### config.mk
export PLATFORM = asap7
export DESIGN_NAME = control_sequencer
export DESIGN_NICKNAME = d
export VERILOG_FILES = /design/src/rtl/control_sequencer.sv
export SDC_FILE = /design/constraint.sdc
export NUM_CORES = 1
export LEC_CHECK = 0
export BUFFER_PORTS_ARGS = -buffer_cell BUFx3_ASAP7_75t_R
export CORE_ASPECT_RATIO = 0.7
export CORE_MARGIN = 3
export CORE_UTILIZATION = 45
export CORNER = WC
export CTS_CLUSTER_DIAMETER = 5
export DETAILED_ROUTE_END_ITERATION = 7
export PLACE_DENSITY = 0.73
export SLEW_MARGIN = 20
export SYNTH_ARGS = -nofsm -noshare
export SYNTH_HDL_FRONTEND = slang
export SYNTH_SLANG_ARGS = --single-unit
### constraint.sdc
# times in ps, capacitances in fF
create_clock -name clk -period 480 [get_ports clk]
set_input_delay 48 -clock clk [delete_from_list [all_inputs] [get_ports clk]]
set_output_delay 48 -clock clk [all_outputs]
set_load 3 [all_outputs]
### src/rtl/control_sequencer.sv
// Decode/sequencing stage feeding the bus-control decoder. Accepts instruction
// bytes over valid/ready and emits one registered control word per cycle.
// Multi-cycle instructions (LDI and STORE) and HALT are sequenced by a small FSM.
module control_sequencer #(
  parameter int STORE_TIMEOUT = 15
) (
  input  logic       clk,
  input  logic       reset_in,
  input  logic [7:0] instr_data,
  input  logic       instr_valid,
  output logic       instr_ready,
  input  logic       mem_ack,
  output logic [3:0] MainAssert,
  output logic [3:0] MainLoad,
  output logic [1:0] LhsAssert,
  output logic [1:0] RhsAssert,
  output logic [1:0] alu_op,
  output logic [7:0] const_data,
  output logic       illegal_op,
  output logic       bus_error,
  output logic       halted
);

  typedef enum logic [2:0] {
    S_DECODE     = 3'd0,
    S_IMM        = 3'd1,
    S_IMM_MOVE   = 3'd2,
    S_STORE_WAIT = 3'd3,
    S_HALT       = 3'd4
  } state_t;

  state_t     state, state_nxt;
  logic [1:0] ldi_dst, ldi_dst_nxt;
  logic [7:0] cnt, cnt_nxt;
  logic [8:0] cnt_inc;
  logic       xfer;

  logic [3:0] main_assert_nxt, main_load_nxt;
  logic [1:0] lhs_nxt, rhs_nxt, alu_op_nxt;
  logic [7:0] const_nxt;
  logic       illegal_nxt, bus_error_nxt, halted_nxt;

  // Ready depends on state only so fetch never sees a combinational loop through valid.
  assign instr_ready = (state == S_DECODE) || (state == S_IMM);
  assign xfer        = instr_valid && instr_ready;
  assign cnt_inc     = {1'b0, cnt} + 9'd1;

  // Next-state and next control word; every word defaults to all-zero control.
  always_comb begin
    state_nxt       = state;
    ldi_dst_nxt     = ldi_dst;
    cnt_nxt         = cnt;
    main_assert_nxt = 4'd0;
    main_load_nxt   = 4'd0;
    lhs_nxt         = 2'd0;
    rhs_nxt         = 2'd0;
    alu_op_nxt      = 2'd0;
    const_nxt       = const_data;
    illegal_nxt     = 1'b0;
    bus_error_nxt   = 1'b0;
    halted_nxt      = halted;
    case (state)
      S_DECODE: begin
        if (xfer) begin
          casez (instr_data)
            8'b0011_1111: begin
              halted_nxt = 1'b1;
              state_nxt  = S_HALT;
            end
            8'b0000_????: begin
              // Same source and destination is a NOP: leave the word at zero.
              if (instr_data[3:2] != instr_data[1:0]) begin
                main_assert_nxt = {2'b00, instr_data[1:0]} + 4'd1;
                main_load_nxt   = {2'b00, instr_data[3:2]} + 4'd1;
              end
            end
            8'b01??_????: begin
              lhs_nxt         = instr_data[3:2];
              rhs_nxt         = instr_data[1:0];
              alu_op_nxt      = instr_data[5:4];
              main_assert_nxt = 4'd8;
              main_load_nxt   = {2'b00, instr_data[3:2]} + 4'd1;
            end
            8'b10??_0000: begin
              ldi_dst_nxt = instr_data[5:4];
              state_nxt   = S_IMM;
            end
            8'b11??_0000: begin
              main_assert_nxt = {2'b00, instr_data[5:4]} + 4'd1;
              main_load_nxt   = 4'd15;
              cnt_nxt         = 8'd0;
              state_nxt       = S_STORE_WAIT;
            end
            default: illegal_nxt = 1'b1;
          endcase
        end
      end
      S_IMM: begin
        if (xfer) begin
          main_load_nxt = 4'd5;
          const_nxt     = instr_data;
          state_nxt     = S_IMM_MOVE;
        end
      end
      S_IMM_MOVE: begin
        main_assert_nxt = 4'd5;
        main_load_nxt   = {2'b00, ldi_dst} + 4'd1;
        state_nxt       = S_DECODE;
      end
      S_STORE_WAIT: begin
        // Ack is checked first so a coincident timeout never raises bus_error.
        if (mem_ack) begin
          state_nxt = S_DECODE;
        end else if (cnt_inc >= 9'(STORE_TIMEOUT)) begin
          cnt_nxt       = cnt_inc[7:0];
          bus_error_nxt = 1'b1;
          state_nxt     = S_DECODE;
        end else begin
          cnt_nxt         = cnt_inc[7:0];
          main_assert_nxt = MainAssert;
          main_load_nxt   = MainLoad;
        end
      end
      S_HALT: begin
        halted_nxt = 1'b1;
      end
      default: state_nxt = S_DECODE;
    endcase
  end

  // State and registered control word; reset forces an all-zero word next cycle.
  always_ff @(posedge clk) begin
    if (reset_in) begin
      state      <= S_DECODE;
      ldi_dst    <= 2'd0;
      cnt        <= 8'd0;
      MainAssert <= 4'd0;
      MainLoad   <= 4'd0;
      LhsAssert  <= 2'd0;
      RhsAssert  <= 2'd0;
      alu_op     <= 2'd0;
      const_data <= 8'd0;
      illegal_op <= 1'b0;
      bus_error  <= 1'b0;
      halted     <= 1'b0;
    end else begin
      state      <= state_nxt;
      ldi_dst    <= ldi_dst_nxt;
      cnt        <= cnt_nxt;
      MainAssert <= main_assert_nxt;
      MainLoad   <= main_load_nxt;
      LhsAssert  <= lhs_nxt;
      RhsAssert  <= rhs_nxt;
      alu_op     <= alu_op_nxt;
      const_data <= const_nxt;
      illegal_op <= illegal_nxt;
      bus_error  <= bus_error_nxt;
      halted     <= halted_nxt;
    end
  end

endmodule
### asap7_excerpts/config.mk
# Excerpt of asap7/config.mk
# The design's config.mk overrides what is set with ?=.
export DONT_USE_CELLS          = *x1p*_ASAP7* *xp*_ASAP7*
export DONT_USE_CELLS          += SDF* ICG*
export IO_PLACER_H             ?= M4
export IO_PLACER_V             ?= M5
export PLACE_DENSITY ?= 0.60
export MIN_ROUTING_LAYER       ?= M2
export MIN_CLK_ROUTING_LAYER   ?= M4
export MAX_ROUTING_LAYER       ?= M7
### asap7_excerpts/tech.lef
# Excerpt of asap7/lef/asap7_tech_1x_201209.lef
LAYER M2
  TYPE ROUTING ;
  DIRECTION HORIZONTAL ;
  WIDTH 0.018 ;
  PITCH 0.045 0.036 ;
END M2
LAYER M3
  TYPE ROUTING ;
  DIRECTION VERTICAL ;
  PITCH 0.036 ;
  WIDTH 0.018 ;
END M3
LAYER M4
  TYPE ROUTING ;
  DIRECTION HORIZONTAL ;
  PITCH 0.048 ;
  WIDTH 0.024 ;
END M4
LAYER M5
  TYPE ROUTING ;
  DIRECTION VERTICAL ;
  PITCH 0.048 ;
  WIDTH 0.024 ;
END M5
LAYER M6
  TYPE ROUTING ;
  DIRECTION HORIZONTAL ;
  PITCH 0.064 ;
  WIDTH 0.032 ;
END M6
LAYER M7
  TYPE ROUTING ;
  DIRECTION VERTICAL ;
  PITCH 0.064 ;
  WIDTH 0.032 ;
  TYPE ROUTING ;
  DIRECTION VERTICAL ;
END M7
# Excerpt of asap7/lef/asap7sc7p5t_28_R_1x_220121a.lef
SITE asap7sc7p5t
  CLASS CORE ;
  SIZE 0.054 BY 0.270 ;
END asap7sc7p5t
### asap7_excerpts/setRC.tcl
# Excerpt of asap7/setRC.tcl
# kohm/um and fF/um, for estimates until the routed wires are extracted.
set_layer_rc -layer M2 -resistance 4.62311E-02 -capacitance 1.84542E-01
set_layer_rc -layer M3 -resistance 3.63251E-02 -capacitance 1.53955E-01
set_layer_rc -layer M4 -resistance 2.03083E-02 -capacitance 1.89434E-01
set_layer_rc -layer M5 -resistance 1.93005E-02 -capacitance 1.71593E-01
set_layer_rc -layer M6 -resistance 1.18619E-02 -capacitance 1.76146E-01
set_layer_rc -layer M7 -resistance 1.25311E-02 -capacitance 1.47030E-01
set_wire_rc -signal -resistance 3.23151E-02 -capacitance 1.73323E-01
set_wire_rc -clock -resistance 5.13971E-02 -capacitance 1.44549E-01
### asap7_excerpts/cells.lib
/* An excerpt, not the whole library; the values are those that the flow read. Cells: for some kinds
   of gate, the type with the most instances after synthesis (run 1). Some cells of the worst setup
   path after synthesis (run 1) are included. Delay tables are given for some arcs of that path, cut
   to the rows and columns near its slews and loads. Where several tables fit an arc's edges, the
   slowest sets its delay; tables that set no delay on this path are left out. The other tables are
   samples, cut to their first index points. Units and nominal conditions, the same in each file,
   are given once. Everything else is left out. */
/* asap7/lib/NLDM/asap7sc7p5t_AO_RVT_SS_nldm_211120.lib.gz */
library (asap7sc7p5t_AO_RVT_SS_nldm_211120) {
  delay_model : table_lookup;
  capacitive_load_unit (1,ff);
  leakage_power_unit : "1pW";
  time_unit : "1ps";
  voltage_unit : "1V";
  input_threshold_pct_fall : 50;
  input_threshold_pct_rise : 50;
  nom_temperature : 100;
  nom_voltage : 0.63;
  output_threshold_pct_fall : 50;
  output_threshold_pct_rise : 50;
  slew_lower_threshold_pct_fall : 10;
  slew_lower_threshold_pct_rise : 10;
  slew_upper_threshold_pct_fall : 90;
  slew_upper_threshold_pct_rise : 90;
  operating_conditions (PVT_0P63V_100C) {
    process : 1;
    temperature : 100;
    voltage : 0.63;
  }
  lu_table_template (delay_template_7x7_x1) {
    variable_1 : input_net_transition;
    variable_2 : total_output_net_capacitance;
  }
  cell (AOI221x1_ASAP7_75t_R) {
    area : 0.20412;
    pin (Y) {
      direction : output;
      function : "(!A1 * !B1 * !C) + (!A1 * !B2 * !C) + (!A2 * !B1 * !C) + (!A2 * !B2 * !C)";
      max_capacitance : 46.08;
      timing () {
        related_pin : "B2";
        timing_sense : negative_unate;
        timing_type : combinational;
        when : "(A1 * !A2 * B1 * !C)";
        cell_rise (delay_template_7x7_x1) {
          index_1 ("20, 40, 80");
          index_2 ("0.72, 1.44");
          values ( \
            "23.5953, 30.5028", \
            "27.7901, 35.1495", \
            "33.4045, 42.3284" \
          );
        }
      }
    }
    pin (A1) {
      direction : input;
      capacitance : 0.820883;
    }
    pin (A2) {
      direction : input;
      capacitance : 0.775728;
    }
    pin (B1) {
      direction : input;
      capacitance : 0.822134;
    }
    pin (B2) {
      direction : input;
      capacitance : 0.782233;
    }
    pin (C) {
      direction : input;
      capacitance : 0.816621;
    }
  }
}
/* asap7/lib/NLDM/asap7sc7p5t_INVBUF_RVT_SS_nldm_220122.lib.gz */
library (asap7sc7p5t_INVBUF_RVT_SS_nldm_211120) {
  lu_table_template (delay_template_7x7_x1) {
    variable_1 : input_net_transition;
    variable_2 : total_output_net_capacitance;
  }
  power_lut_template (power_template_7x7_x1) {
    variable_1 : input_transition_time;
    variable_2 : total_output_net_capacitance;
  }
  cell (BUFx2_ASAP7_75t_R) {
    area : 0.0729;
    leakage_power () {
      value : 1885.9;
    }
    pin (Y) {
      direction : output;
      function : "A";
      max_capacitance : 92.16;
    }
    pin (A) {
      direction : input;
      capacitance : 0.5065;
    }
  }
  cell (BUFx6f_ASAP7_75t_R) {
    area : 0.1458;
    pin (Y) {
      direction : output;
      function : "A";
      max_capacitance : 184.32;
      timing () {
        related_pin : "A";
        timing_sense : positive_unate;
        timing_type : combinational;
        cell_fall (delay_template_7x7_x1) {
          index_1 ("20, 40");
          index_2 ("5.76, 11.52");
          values ( \
            "32.1925, 37.8381", \
            "39.0962, 44.7122" \
          );
        }
      }
    }
    pin (A) {
      direction : input;
      capacitance : 1.11924;
    }
  }
  cell (INVx1_ASAP7_75t_R) {
    area : 0.04374;
    leakage_power () {
      value : 707.158;
    }
    pin (Y) {
      direction : output;
      function : "!A";
      max_capacitance : 46.08;
      internal_power () {
        related_pin : "A";
        rise_power (power_template_7x7_x1) {
          index_1 ("5, 10");
          index_2 ("0.72, 1.44, 2.88");
          values ( \
            "0.0958784, 0.0973585, 0.0984107", \
            "0.0931376, 0.0952473, 0.0964876" \
          );
        }
      }
    }
    pin (A) {
      direction : input;
      capacitance : 0.578766;
    }
  }
  cell (INVx2_ASAP7_75t_R) {
    area : 0.05832;
    pin (Y) {
      direction : output;
      function : "!A";
      max_capacitance : 92.16;
      timing () {
        related_pin : "A";
        timing_sense : negative_unate;
        timing_type : combinational;
        cell_fall (delay_template_7x7_x1) {
          index_1 ("80, 160, 320");
          index_2 ("1.44, 2.88, 5.76");
          values ( \
            "23.0666, 31.2309, 43.3065", \
            "31.041, 42.288, 59.2652", \
            "41.5641, 57.5085, 81.2322" \
          );
        }
      }
    }
    pin (A) {
      direction : input;
      capacitance : 1.10936;
    }
  }
}
/* asap7/lib/NLDM/asap7sc7p5t_OA_RVT_SS_nldm_211120.lib.gz */
library (asap7sc7p5t_OA_RVT_SS_nldm_211120) {
  lu_table_template (delay_template_7x7_x1) {
    variable_1 : input_net_transition;
    variable_2 : total_output_net_capacitance;
  }
  cell (OA211x2_ASAP7_75t_R) {
    area : 0.11664;
    leakage_power () {
      value : 2244.72;
    }
    pin (Y) {
      direction : output;
      function : "(A1 * B * C) + (A2 * B * C)";
      max_capacitance : 92.16;
      timing () {
        related_pin : "C";
        timing_sense : positive_unate;
        timing_type : combinational;
        when : "(A1 * A2 * B)";
        cell_fall (delay_template_7x7_x1) {
          index_1 ("5, 10, 20");
          index_2 ("1.44, 2.88");
          values ( \
            "55.3076, 61.622", \
            "56.8892, 63.1709", \
            "60.2558, 66.5479" \
          );
        }
      }
    }
    pin (A1) {
      direction : input;
      capacitance : 0.452518;
    }
    pin (A2) {
      direction : input;
      capacitance : 0.481403;
    }
    pin (B) {
      direction : input;
      capacitance : 0.364942;
    }
    pin (C) {
      direction : input;
      capacitance : 0.375156;
    }
  }
}
/* asap7/lib/NLDM/asap7sc7p5t_SEQ_RVT_SS_nldm_220123.lib */
library (asap7sc7p5t_SEQ_RVT_SS_nldm_220123) {
  power_lut_template (passive_power_template_7x1) {
    variable_1 : input_transition_time;
  }
  cell (DFFHQNx1_ASAP7_75t_R) {
    area : 0.2916;
    leakage_power () {
      value : 3148.24;
    }
    pin (QN) {
      direction : output;
      function : "IQN";
      max_capacitance : 46.08;
    }
    pin (CLK) {
      direction : input;
      capacitance : 0.446638;
      internal_power () {
        when : "(!D * !QN)";
        fall_power (passive_power_template_7x1) {
          index_1 ("5, 10, 20");
          values ( \
            "0.451302, 0.449199, 0.445102" \
          );
        }
      }
    }
    pin (D) {
      direction : input;
      capacitance : 0.524726;
    }
    ff (IQN,IQNN) {
      clocked_on : "CLK";
      next_state : "!D";
    }
  }
}
/* asap7/lib/NLDM/asap7sc7p5t_SIMPLE_RVT_SS_nldm_211120.lib.gz */
library (asap7sc7p5t_SIMPLE_RVT_SS_nldm_211120) {
  lu_table_template (delay_template_7x7_x1) {
    variable_1 : input_net_transition;
    variable_2 : total_output_net_capacitance;
  }
  cell (NAND2x1_ASAP7_75t_R) {
    area : 0.08748;
    leakage_power () {
      value : 1019.9;
    }
    pin (Y) {
      direction : output;
      function : "(!A) + (!B)";
      max_capacitance : 46.08;
    }
    pin (A) {
      direction : input;
      capacitance : 0.924899;
    }
    pin (B) {
      direction : input;
      capacitance : 0.924444;
    }
  }
  cell (OR4x2_ASAP7_75t_R) {
    area : 0.11664;
    pin (Y) {
      direction : output;
      function : "(A) + (B) + (C) + (D)";
      max_capacitance : 92.16;
      timing () {
        related_pin : "C";
        timing_sense : positive_unate;
        timing_type : combinational;
        cell_fall (delay_template_7x7_x1) {
          index_1 ("20, 40");
          index_2 ("2.88, 5.76");
          values ( \
            "79.7931, 91.2368", \
            "83.1875, 94.6419" \
          );
        }
      }
    }
    pin (A) {
      direction : input;
      capacitance : 0.552405;
    }
    pin (B) {
      direction : input;
      capacitance : 0.507768;
    }
    pin (C) {
      direction : input;
      capacitance : 0.505396;
    }
    pin (D) {
      direction : input;
      capacitance : 0.523285;
    }
  }
}
== Word-level counts from Yosys, hierarchy flattened ==
Index checks and enable logic that the tools add are counted.

* Add/sub/neg operators: 5
* Order comparisons: 1
* Eq/ne operators: 16
* Multiplexer cells: 26
* Bitwise operators: 5
* Reduce and logical (&&, ||, !) cells: 15

{| class="wikitable"
|+ Operators by type and width
! operator !! count
|-
| case mux 4 bit (3 select lines) || 3
|-
| 2-to-1 mux 8 bit || 3
|-
| 2-to-1 mux 3 bit || 7
|-
| 2-to-1 mux 4 bit || 4
|-
| case mux 4 bit (4 select lines) || 1
|-
| case mux 8 bit (2 select lines) || 1
|-
| adder 2 x 1 -> 3 bit (second input constant) || 4
|-
| equality test 6 bit (second input constant) || 2
|-
| case mux 3 bit (4 select lines) || 1
|-
| adder 8 x 1 -> 9 bit (second input constant) || 1
|-
| >= comparator 9 x 4 -> 1 bit (second input constant) || 1
|-
| case mux 3 bit (3 select lines) || 1
|-
| equality test 8 x 6 -> 1 bit (second input constant) || 1
|-
| equality test 3 x 2 -> 1 bit (second input constant) || 2
|-
| inequality test 2 bit (second input constant) || 3
|-
| AND reduction 3 bit || 2
|-
| OR reduction 3 bit || 2
|-
| inverter 1 bit || 5
|-
| AND reduction 5 bit || 1
|-
| OR reduction 5 bit || 1
|-
| logical NOT 4 bit || 1
|-
| 2-to-1 mux 1 bit || 4
|-
| inequality test 2 x 1 -> 1 bit (second input constant) || 2
|-
| inequality test 4 x 1 -> 1 bit (second input constant) || 1
|-
| other kinds (13) || 14
|}

* Flip-flop bits (word level): 38
* Input port bits: 12
* Output and inout port bits: 26
* Word-level logic and storage cells: 80

== Logic depth before layout (Yosys ltp) ==
Gate-level depths: netlist (run 1).

* Depth in word-level cells: 5
* Mapped depth: 8
* Depth with buffers taken out: 5

== Least setup slack after synthesis (run 1) ==
OpenSTA, ideal clock, no wires.

* Path type: register to register
* Start point: reg state[2]
* End point: reg MainLoad[0]
* Library setup time: 29.8 ps
* Data arrival time: 391.9 ps
* Required time: 450.2 ps
* Slack: 58.3 ps
* Cell stages (with the launch flop): 7
* Buffers on the path: 1
* Clock period less this slack: 421.7 ps
* Cells stage by stage: DFFHQNx1 INVx2 OR4x2 OR4x1 BUFx6f OA211x2 AOI221x1

* Longest elaborated chain between the ends: 5
* Elaborated cells between the ends (all ways): 10
* Classes of those cells: 4 x eq/ne; 3 x mux; 3 x reduce/logical

{| class="wikitable"
|+ Ends and longest elaborated chain
! item !! RTL line !! source
|-
| from (decl) || 32 || <nowiki>state_t state, state_nxt;</nowiki>
|-
| from (signal assigned) || 147 || <nowiki>state <= state_nxt;</nowiki>
|-
| equality test 3 x 1 -> 1 bit / logical NOT 3 bit (equally long branches) || 44, 62 ||
|-
| logical OR 1 bit || 44 || <nowiki>assign instr_ready = (state == S_DECODE) || (state == S_IMM);</nowiki>
|-
| logical AND 1 bit || 45 || <nowiki>assign xfer = instr_valid && instr_ready;</nowiki>
|-
| 2-to-1 mux 3 bit / 2-to-1 mux 4 bit (equally long branches) || 99, 64 ||
|-
| case mux 4 bit (4 select lines) || 62 || <nowiki>case (state)</nowiki>
|-
| to (signal assigned) || 151 || <nowiki>MainLoad <= main_load_nxt;</nowiki>
|-
| to (decl) || 14 || <nowiki>output logic [3:0] MainLoad,</nowiki>
|}

Parallel ways exist; a longest one is shown, timed or not.
A chain may end at the register's enable or synchronous reset.

== Worst setup path after layout (run 1) ==
* Start point: reg state[1]
* End point: reg MainAssert[0]

* Longest elaborated chain between the ends: 5
* Elaborated cells between the ends (all ways): 9
* Classes of those cells: 4 x eq/ne; 2 x mux; 3 x reduce/logical

{| class="wikitable"
|+ Ends and longest elaborated chain
! item !! RTL line !! source
|-
| equality test 3 x 1 -> 1 bit / logical NOT 3 bit (equally long branches) || 44, 62 ||
|-
| logical OR 1 bit || 44 ||
|-
| logical AND 1 bit || 45 ||
|-
| 2-to-1 mux 4 bit || 64 || <nowiki>if (xfer) begin</nowiki>
|-
| case mux 4 bit (3 select lines) || 62 ||
|-
| to (signal assigned) || 150 || <nowiki>MainAssert <= main_assert_nxt;</nowiki>
|-
| to (decl) || 13 || <nowiki>output logic [3:0] MainAssert,</nowiki>
|}

Parallel ways exist; a longest one is shown, timed or not.

== The excerpt's cells in the synthesized netlist (run 1) ==
{| class="wikitable"
|+ Cells by type
! cell type !! count !! area of all instances (um^2)
|-
| INVx1 || 40 || 1.750
|-
| DFFHQNx1 || 38 || 11.081
|-
| BUFx2 || 20 || 1.458
|-
| NAND2x1 || 19 || 1.662
|-
| OA211x2 || 15 || 1.750
|-
| AOI221x1 || 3 || 0.612
|-
| BUFx6f || 3 || 0.437
|-
| OR4x2 || 1 || 0.117
|-
| INVx2 || 1 || 0.058
|-
| other types (20) || 99 || 10.454
|-
| total || 239 || 29.379
|}

== Cell delays on the worst setup path before layout (run 1) ==
OpenSTA, ideal clock, no wires.

* Path type: register to register
* Clock arrival at the launching flip-flop: 0.0 ps

{| class="wikitable"
|+ Arcs
! cell type !! pins !! transitions !! input slew (ps) !! load capacitance (fF) !! arc delay (ps) !! arrival at the output (ps)
|-
| DFFHQNx1 || CLK -> QN || rise -> rise || 0.0 || 4.63 || 100.1 || 100.1
|-
| INVx2 || A -> Y || rise -> fall || 82.2 || 1.53 || 23.8 || 123.9
|-
| OR4x2 || C -> Y || fall -> fall || 25.6 || 4.61 || 87.6 || 211.5
|-
| OR4x1 || C -> Y || fall -> fall || 45.1 || 1.12 || 66.5 || 278.0
|-
| BUFx6f || A -> Y || fall -> fall || 26.8 || 6.42 || 35.2 || 313.2
|-
| OA211x2 || C -> Y || fall -> fall || 18.3 || 0.78 || 56.8 || 370.0
|-
| AOI221x1 || B2 -> Y || fall -> rise || 21.1 || 0.52 || 22.0 || 391.9
|}

* Data arrival time: 391.9 ps
* Required time: 450.2 ps
* Slack: 58.3 ps

==> results of run 1 <==
-- power breakdown --
group          total, mW  internal (mW)  leakage [nW]  switching [mW]
clock network     0.0426         0.0196          11.8          0.0230
registers         0.0754         0.0745          96.3        0.000796
logic             0.0136        0.00655           381         0.00667
-- how the worst max path moves through the flow --
stage | startpoint | to | slack [ps] | cells after the start
after CTS | state[1]$_SDFFE_PP0P_ | MainAssert[0]$_SDFFE_PP0P_ | 55 | 4
after global placement | instr_data[2] | MainAssert[2]$_SDFFE_PP0P_ | 63 | 6
after global routing | state[1]$_SDFFE_PP0P_ | MainLoad[0]$_SDFFE_PP0P_ | 42 | 4
after detailed placement | instr_data[2] | MainAssert[0]$_SDFFE_PP0P_ | 55 | 6
final | state[1]$_SDFFE_PP0P_ | MainAssert[0]$_SDFFE_PP0P_ | 53 | 4
after floorplan | state[2]$_SDFFE_PP0P_ | MainLoad[0]$_SDFFE_PP0P_ | 58 | 6
-- cells in the mapped netlist (all sizes together) --
cell type,n,area (um2)
NAND2,19,1.66
AOI21,7,0.816
OR3,8,0.700
AOI221,3,0.612
AND3,7,0.612
AO22,3,0.394
DFFHQN,38,11.1
INV,41,1.81
OA211,15,1.75
AND5,1,0.117
AOI211,2,0.350
AO21,13,1.14
AND2,9,0.787
OA21,13,1.33
OAI22,2,0.292
OR5,2,0.233
BUF,24,1.98
OA22,3,0.437
NOR2,6,0.525
AO32,1,0.117
OR2,2,0.175
AND4,4,0.408
XNOR2,6,0.962
OR4,6,0.627
OAI21,4,0.467
-- worst reg2reg max path, stage by stage, from the launching register on --
cell	delay (ps)
DFFHQNx1	112
OR4x2	80
OR4x1	104
OA211x2	88
AOI211x1	23
-- state kept, by name, indices dropped and copies added (netlist names), 2 cells and up --
signal      count
ldi_dst         2
cnt             8
state           3
alu_op          2
MainLoad        4
RhsAssert       2
MainAssert      4
const_data      8
LhsAssert       2
-- cell families after synthesis --
family | count (synthesis) | share of synthesized area, %
buffers and inverters | 65 | 12.9
AO/OA/AOI/OAI | 66 | 26.2
flip-flops | 38 | 37.7
AND/OR/NAND/NOR | 64 | 19.9
XOR/XNOR | 6 | 3.28
-- layer usage --
metal | up-vias | share of wire (%) | track usage, %
M7 | - | 0 | 0
M6 | 0 | 0 | 0
M5 | 0 | 6.6 | 2.00
M4 | 27 | 12 | 1.77
M3 | 123 | 39 | 5.40
M2 | 1036 | 42 | 8.96
M1 | 862 | - | -
-- area by class of cell --
type	instances	share of cell area (%)
multi-input cells	136	42.9
inverters	41	5.35
flip-flops and latches	38	32.8
well taps	48	4.14
clock buffers	8	2.24
repair buffers	51	12.6
-- repair_timing --
item | in CTS | in global routing
hold endpoints to repair | 7 | 4
setup endpoints to repair | 0 | 0
hold buffers | 3 | 4
-- stage by stage --
step	utilization, %	setup slack, ps
after floorplan	-	58.3
after global placement	52.2	62.9
after detailed placement	52.2	55.4
after CTS	53.8	54.6
after global routing	54.3	41.9
final	54.3	53.0
==> flow_summary_export.csv, run 1 <==
group,metric,value,unit
outcome,status,"completed",
placement,dp_hpwl,481,um
clocking,postCtsSetupBuffers,0,
cells_and_area,drive_gt1_share,39.8,%
timing,rsz0062_at_grt,"false",
global_routing,grt-ovfl-total,0,
worst_hold_path,hold_path_depth,3,
worst_setup_path,arrival,483,ps
pwr,power.total,0.132,mW
synthesis,yosys_warnings,1,
synthesis,syn-cell-area,29.4,um2
floorplan,fp.dieW,15.7,um
cells_and_area,layout.nets,285,
worst_setup_path,crit_required,536,ps
route,route.detailed.drc,0,
timing,fin_skew,7.75,ps
worst_hold_path,min_from,"instr_valid",
timing,maxSlewViolCount,0,
clocking,cts_max_path_buffers,2,
synthesis,syn_nets,251,
floorplan,start_util,47.2,%
clocking,cts_buffers,5,
placement,placed_area,32.5,um2
clocking,clock_sinks,38,
floorplan,dieArea,200,um2
synthesis,seq_area_frac_synth,37.7,%
worst_setup_path,path_max_fanout,10,
route,dr.pass1.iters,3,
clocking,clkSlewWorstSetupHoldPaths,52,ps
worst_setup_path,r2r_setup_slack,53,ps
timing,final.setup.tns,0,ps
worst_setup_path,start_kind,"register",
synthesis,synthCells,239,
route,drt_iter0_drc,29,
worst_setup_path,cp_cell_sequence,"OR4x2 > OR4x1 > OA211x2 > AOI211x1",
pwr,power.leakage,489,nW
synthesis,ys_types,29,
worst_setup_path,path_class,"reg -> reg",
timing,holdWs,15.8,ps
global_routing,grt_max_degree,24,
worst_setup_path,r2r-start,"state[1]$_SDFFE_PP0P_",
floorplan,die_y,12.8,um
timing,tightest_slew,135,ps
run,drv_cap,0,
placement,io_buffers,37,
cells_and_area,multi_input_area,14.5,um2
pwr,ir_drop,0.989,mV
placement,dp.cells,307,
floorplan,core,62.3,um2
worst_setup_path,slowest_stage,"DFFHQNx1",
worst_setup_path,cp_num_buf_inv,0,
synthesis,synth-seq-cells,38,
timing,hold_viol_final,0,
global_routing,grt_pass1_wl,940,um
cells_and_area,regArea,11.1,um2
cells_and_area,layout_commonest_cell,"INVx1",
timing,timing.fmax,2340,MHz
route,num_vias,2048,
placement,finalWeightedCongestion,0.536,
clocking,htreeDepth,2,
cells_and_area,fin_area,33.8,um2
route,routed_wl,607,um
timing,max-slew-margin-rel,57.8,%
route,drtAntennaViolNets,0,
route,drt-m2-wl,256,um
worst_hold_path,hold_path.class,"in -> reg",
cells_and_area,area_growth_syn_to_layout,15.1,%
timing,period_share,89.0,%
timing,finalSetupViolations,0,
route,m4WireLength,71,um
clocking,cts_resized,0,
floorplan,row_count,24,
route,wl_per_cell,1.89,um
worst_setup_path,worstSetupEndpointType,"register",
worst_setup_path,rr_worst_depth,4,
clocking,clk_latency,78,ps
timing,min_period,427,ps
route,wl_m3,238,um
worst_setup_path,cp_top_family,"simple AND/OR/NAND/NOR gates",
cells_and_area,antenna_cells,0,
cells_and_area,instances_no_fill,322,
synthesis,avgSynthCellArea,0.123,um2
worst_hold_path,min_to,"illegal_op$_SDFF_PP0_",
cells_and_area,final_cell_mix,"INVx1, DFFHQNx1, BUFx3",
floorplan,io_pins,38,
worst_setup_path,max_stage_delay,112,ps
pwr,cellPowerDensity,3890,mW/mm2
clocking,tritoncts,"done",
clocking,root_buffer,"BUFx2",
worst_setup_path,worstReg2RegEnd,"MainAssert[0]$_SDFFE_PP0P_",
global_routing,grt_pass1_vias,1810,
route,viasPerCell,6.36,
global_routing,grt_use_total,3.66,%
cells_and_area,fillers,341,
No activity file was read; power rests on OpenSTA's default activity.
==> inputs of run 2 (changes only) <==
--- a/config.mk
+++ b/config.mk
@@ -6,13 +6,13 @@
 export NUM_CORES = 1
 export LEC_CHECK = 0
 export BUFFER_PORTS_ARGS = -buffer_cell BUFx3_ASAP7_75t_R
-export CORE_ASPECT_RATIO = 0.7
+export CORE_ASPECT_RATIO = 1.25
 export CORE_MARGIN = 3
 export CORE_UTILIZATION = 45
 export CORNER = WC
 export CTS_CLUSTER_DIAMETER = 5
 export DETAILED_ROUTE_END_ITERATION = 7
-export PLACE_DENSITY = 0.73
+export PLACE_DENSITY = 0.76
 export SLEW_MARGIN = 20
 export SYNTH_ARGS = -nofsm -noshare
 export SYNTH_HDL_FRONTEND = slang
==> constraint.sdc (replaced) <==
# times in ps, capacitances in fF
create_clock -name clk -period 370 [get_ports clk]
set_input_delay 37 -clock clk [delete_from_list [all_inputs] [get_ports clk]]
set_output_delay 37 -clock clk [all_outputs]
set_load 3 [all_outputs]
==> run 2 against run 1 <==
  * The run now ends with negative setup slack unresolved
  * Sequential power up 29%
  * Core utilization increased by 4.9 points
  * Sequential cell count did not move
  * Via count up 6.6%
  * Cell area rose by 8.6%
  * Maximum frequency increased by 14%
  * Power increased by 32%
  * Setup slack worse by 58 ps
==> flow_summary_export.csv, run 2 (same netlist as run 1, synthesis figures left out) <==
group,metric,value,unit
cells_and_area,final_cell_mix,"BUFx2, BUFx3, INVx1",
placement,dp_hpwl,506,um
worst_setup_path,worstSetupEndpointType,"register",
worst_setup_path,arrival,431,ps
route,drt_iter0_drc,70,
route,route.detailed.drc,0,
clocking,clkSlewWorstSetupHoldPaths,51,ps
global_routing,grt_pass1_vias,2106,
timing,rsz0062_at_grt,"true",
timing,max-slew-margin-rel,73.6,%
floorplan,start_util,47.3,%
pwr,power.total,0.173,mW
timing,maxSlewViolCount,0,
timing,final.setup.tns,-18.4,ps
route,drtAntennaViolNets,0,
floorplan,row_count,32,
floorplan,io_pins,38,
pwr,internal-power,0.132,mW
worst_setup_path,start_kind,"register",
global_routing,grt-ovfl-total,0,
placement,io_buffers,37,
cells_and_area,fin_area,36.7,um2
clocking,clock_sinks,38,
timing,timing.fmax,2660,MHz
clocking,cts_buffers,5,
outcome,violations,"negative setup slack",
clocking,tritoncts,"done",
pwr,p_comb_share,11.3,%
cells_and_area,regArea,11.1,um2
clocking,clk_latency,79,ps
global_routing,grt_pass1_wl,1010,um
timing,setup_slack,-5.43,ps
timing,min_period,375,ps
floorplan,die_y,15.0,um
pwr,seq_power_share,56.2,%
global_routing,grt_use_total,3.84,%
worst_setup_path,crit_required,425,ps
timing,fin_skew,7.92,ps
pwr,cellPowerDensity,4720,mW/mm2
worst_setup_path,r2r_setup_slack,-5,ps
worst_hold_path,hold_path.class,"in -> reg",
global_routing,grt_max_degree,17,
clocking,htreeDepth,2,
worst_setup_path,path_max_fanout,6,
outcome,status,"finished with violations",
placement,finalWeightedCongestion,0.509,
cells_and_area,multi_input_area,14.6,um2
route,wl_per_cell,1.71,um
floorplan,dieArea,199,um2
placement,placed_area,35.2,um2
pwr,p_switching,0.0408,mW
pwr,power.leakage,546,nW
pwr,clkPwrFrac,32.5,%
clocking,root_buffer,"BUFx2",
route,viasPerCell,5.93,
floorplan,fp.dieW,13.2,um
cells_and_area,layout.nets,315,
pwr,sw_frac_of_total,23.6,%
clocking,cts_max_path_buffers,2,
route,dr.pass1.iters,3,
run,drv_cap,0,
worst_setup_path,path_class,"reg -> reg",
route,routed_wl,628,um
cells_and_area,fillers,344,
timing,finalSetupViolations,7,
cells_and_area,layout_commonest_cell,"BUFx2",
cells_and_area,top_regs,"cnt (8), const_data (8)",
cells_and_area,antenna_cells,0,
pwr,ir_drop,1.19,mV
floorplan,core,62.1,um2
route,num_vias,2184,
timing,hold_viol_final,0,
timing,period_share,101,%
cells_and_area,area_growth_syn_to_layout,25.0,%
cells_and_area,drive_gt1_share,47.4,%
timing,tightest_slew,84.5,ps
-- run 2: timing repair --
item                                    in CTS  in global routing
hold endpoints to repair                    11                  0
hold buffers                                 6                  0
endpoints found under the setup margin      13                 21
resized for setup                            4                  2
setup buffers                                2                  1
pin swaps                                    3                  2
-- run 2: power by group through the flow --
stage	registers, mW	logic, mW	clock network [mW]
after global placement	0.101	0.0188	0
after CTS	0.0973	0.0195	0.0572
after detailed placement	0.101	0.0188	0
after global routing	0.0974	0.0206	0.0593
after floorplan	0.102	0.0112	0
final	0.0973	0.0196	0.0563
-- run 2: routing by layer --
metal  up-vias  wire (um)  share of wire (%)  track usage [%]
M4          23         79                 13             2.71
M7           -          0                  0                0
M2        1143        205                 33             6.53
M5           0         18                2.9            0.938
M1         922          -                  -                -
M3          96        326                 52             8.43
M6           0          0                  0                0
-- run 2: layout make-up --
| cell class | count | share of cell area, % |
|---|---|---|
| clock buffer | 8 | 2.07 |
| inverter | 41 | 4.96 |
| multi-input combinational | 136 | 39.8 |
| sequential | 38 | 30.2 |
| tap | 64 | 5.08 |
| timing repair buffer | 81 | 17.9 |
-- run 2: through the flow --
stage | setup slack, ps | utilization (%) | instances | hold slack [ps]
after floorplan | -47.9 | - | 239 | 48.0
after global placement | 1.20 | 56.7 | 351 | 75.8
after detailed placement | -2.71 | 56.7 | 351 | 76.6
after CTS | -7.30 | 58.9 | 367 | 4.94
after global routing | -12.6 | 59.2 | 368 | 1.50
final | -5.43 | 59.2 | 368 | 7.03
-- run 2: final timing paths --
path	from	end	cells after the start
worst max-delay path	state[2]$_SDFFE_PP0P_	MainLoad[1]$_SDFFE_PP0P_	6
worst min-delay path	instr_data[7]	const_data[7]$_SDFFE_PP0P_	2
worst max register to register	state[2]$_SDFFE_PP0P_	MainLoad[1]$_SDFFE_PP0P_	6
worst min register to register	MainAssert[0]$_SDFFE_PP0P_	MainAssert[0]$_SDFFE_PP0P_	1
-- run 2: worst max-delay path, stage by stage, from the launching register on --
cell      delay, ps
DFFHQNx1         94
INVx2            17
OR4x2            71
OR4x1            78
BUFx3            44
OA21x2           28
AOI221x1         21
==> inputs of run 3 (changes only) <==
--- a/config.mk
+++ b/config.mk
@@ -6,13 +6,15 @@
 export NUM_CORES = 1
 export LEC_CHECK = 0
 export BUFFER_PORTS_ARGS = -buffer_cell BUFx3_ASAP7_75t_R
+export CELL_PAD_IN_SITES_DETAIL_PLACEMENT = 0
+export CELL_PAD_IN_SITES_GLOBAL_PLACEMENT = 2
 export CORE_ASPECT_RATIO = 1.25
-export CORE_MARGIN = 3
-export CORE_UTILIZATION = 45
+export CORE_MARGIN = 1.5
+export CORE_UTILIZATION = 32
 export CORNER = WC
 export CTS_CLUSTER_DIAMETER = 5
 export DETAILED_ROUTE_END_ITERATION = 7
-export PLACE_DENSITY = 0.76
+export PLACE_DENSITY = 0.82
 export SLEW_MARGIN = 20
 export SYNTH_ARGS = -nofsm -noshare
 export SYNTH_HDL_FRONTEND = slang
==> run 3 against run 2 <==
  * The flow still finishes with violations (negative setup slack)
  * Power rose by 12%
  * Maximum frequency rose by 0.13%
  * Clock skew rose by 2.0 ps
  * Setup slack improved by 0.50 ps
  * Sequential share of layout area fell by 0.67 points
  * Global-route usage rose by 0.91 points
  * Die area fell by 20%
  * Non-clock buffer count fell by 2
  * Clock-buffer cell count did not move
  * First-iteration DRC count fell by 56%
  * Clock power rose by 38%
  * Largest power group unchanged
  * Highest routed layer unchanged
==> flow_summary_export.csv, run 3 (same netlist as run 1, synthesis figures left out) <==
group,metric,value,unit
outcome,status,"finished with violations",
outcome,violations,"negative setup slack",
timing,finalSetupViolations,14,
timing,final.setup.tns,-32.3,ps
global_routing,grt_pass1_wl,984,um
timing,fin_skew,9.92,ps
cells_and_area,multi_input_area,14.8,um2
cells_and_area,drive_gt1_share,47.0,%
global_routing,grt_max_degree,20,
worst_setup_path,r2r-start,"state[2]$_SDFFE_PP0P_",
worst_setup_path,path_max_fanout,6,
worst_setup_path,rr_worst_depth,6,
timing,holdWs,6.24,ps
route,routed_wl,615,um
worst_setup_path,path_class,"reg -> reg",
clocking,clkSlewWorstSetupHoldPaths,54,ps
floorplan,core,89.8,um2
pwr,power.total,0.195,mW
floorplan,start_util,32.7,%
worst_hold_path,hold_path.class,"in -> reg",
worst_setup_path,crit_start,"state[2]$_SDFFE_PP0P_",
placement,finalWeightedCongestion,0.542,
cells_and_area,regArea,11.1,um2
floorplan,dieArea,159,um2
timing,max-slew-margin-rel,70.9,%
worst_setup_path,start_kind,"register",
cells_and_area,antenna_cells,0,
cells_and_area,final_cell_mix,"BUFx3, INVx1, BUFx2",
route,dr.pass1.iters,2,
route,drtAntennaViolNets,0,
timing,setup_slack,-4.94,ps
worst_setup_path,worstSetupEndpointType,"register",
timing,tightest_slew,93.3,ps
global_routing,grt_pass1_vias,2148,
timing,timing.fmax,2670,MHz
global_routing,grt_use_total,4.74,%
floorplan,row_count,39,
route,wl_per_cell,1.62,um
cells_and_area,instances_no_fill,380,
pwr,ir_drop,1.69,mV
cells_and_area,layout.nets,313,
floorplan,fp.dieW,11.6,um
cells_and_area,fillers,451,
clocking,cts_buffers,5,
timing,rsz0062_at_grt,"true",
cells_and_area,top_regs,"cnt (8), const_data (8)",
route,wl_m3,317,um
run,drv_cap,0,
timing,min_period,375,ps
placement,dp.cells,366,
route,drt_iter0_drc,31,
worst_setup_path,r2r_setup_slack,-5,ps
placement,io_buffers,37,
cells_and_area,area_growth_syn_to_layout,27.8,%
cells_and_area,layout_commonest_cell,"BUFx3",
worst_setup_path,arrival,438,ps
route,m4WireLength,42,um
clocking,clock_sinks,38,
worst_setup_path,cp-endpoint,"MainAssert[1]$_SDFFE_PP0P_",
route,route.detailed.drc,0,
timing,maxSlewViolCount,0,
worst_setup_path,crit_required,433,ps
pwr,power.leakage,554,nW
worst_setup_path,worstReg2RegEnd,"MainAssert[1]$_SDFFE_PP0P_",
pwr,cellPowerDensity,5180,mW/mm2
floorplan,die_y,13.7,um
placement,place_ws,-8.45,ps
clocking,htreeDepth,2,
route,drt-m2-wl,237,um
clocking,cts_max_path_buffers,2,
clocking,root_buffer,"BUFx2",
route,viasPerCell,5.74,
route,num_vias,2180,
clocking,tritoncts,"done",
floorplan,io_pins,38,
timing,hold_viol_final,0,
timing,period_share,101,%
global_routing,grt-ovfl-total,0,
clocking,clk_latency,82,ps
placement,dp_hpwl,482,um
## run 3: worst min-delay path by stage
stage | depth (start not counted) | to | slack [ps] | start
6_report | 3 | illegal_op$_SDFF_PP0_ | 6 | instr_valid
3_5_place_dp | 1 | halted$_SDFFE_PP0P_ | 80 | halted$_SDFFE_PP0P_
5_1_grt | 3 | illegal_op$_SDFF_PP0_ | 3 | instr_valid
4_1_cts | 2 | const_data[6]$_SDFFE_PP0P_ | 3 | instr_data[6]
3_3_place_gp | 1 | halted$_SDFFE_PP0P_ | 79 | halted$_SDFFE_PP0P_
2_1_floorplan | 1 | LhsAssert[0]$_SDFF_PP0_ | 48 | instr_data[2]
## run 3: layer usage
metal	share of wire (%)	global-route usage [%]
M3	52	10.2
M7	0	0
M2	39	9.26
M4	6.8	2.03
M6	0	0
M5	2.6	1.44
## run 3: worst max-delay path, stage by stage, from the launching register on
cell,delay [ps]
DFFHQNx1,95
INVx2,17
OR4x2,70
OR4x1,80
BUFx3,44
OAI22x1,18
AND2x2,33
## run 3: metrics by stage
stage | util (%) | area (um2)
detailed placement | 39.7 | 35.7
global placement | 39.7 | 35.7
floorplan | - | 29.5
global route | 41.8 | 37.5
finish | 41.8 | 37.5
CTS | 41.4 | 37.2
## run 3: final cells by class
class	count	share of cell area, %
multi-input cells	136	39.3
flip-flops and latches	38	29.5
repair buffers	79	17.2
well taps	78	6.06
inverters	41	4.85
clock buffers	8	2.99
## run 3: repair_timing
item                                   4_1_cts  5_1_grt
setup buffers                                1        1
pin swaps                                    8        4
hold buffers                                 3        1
setup endpoints to repair                   15       21
endpoints found under the hold margin        3        1
resized for setup                            6        1
## run 3: report_power, final
group / leakage (nW) / total (mW) / switching (mW) / internal (mW)
logic: 437 / 0.0195 / 0.00948 / 0.00963
clock network: 20.7 / 0.0777 / 0.0330 / 0.0447
registers: 96.3 / 0.0973 / 0.000578 / 0.0967
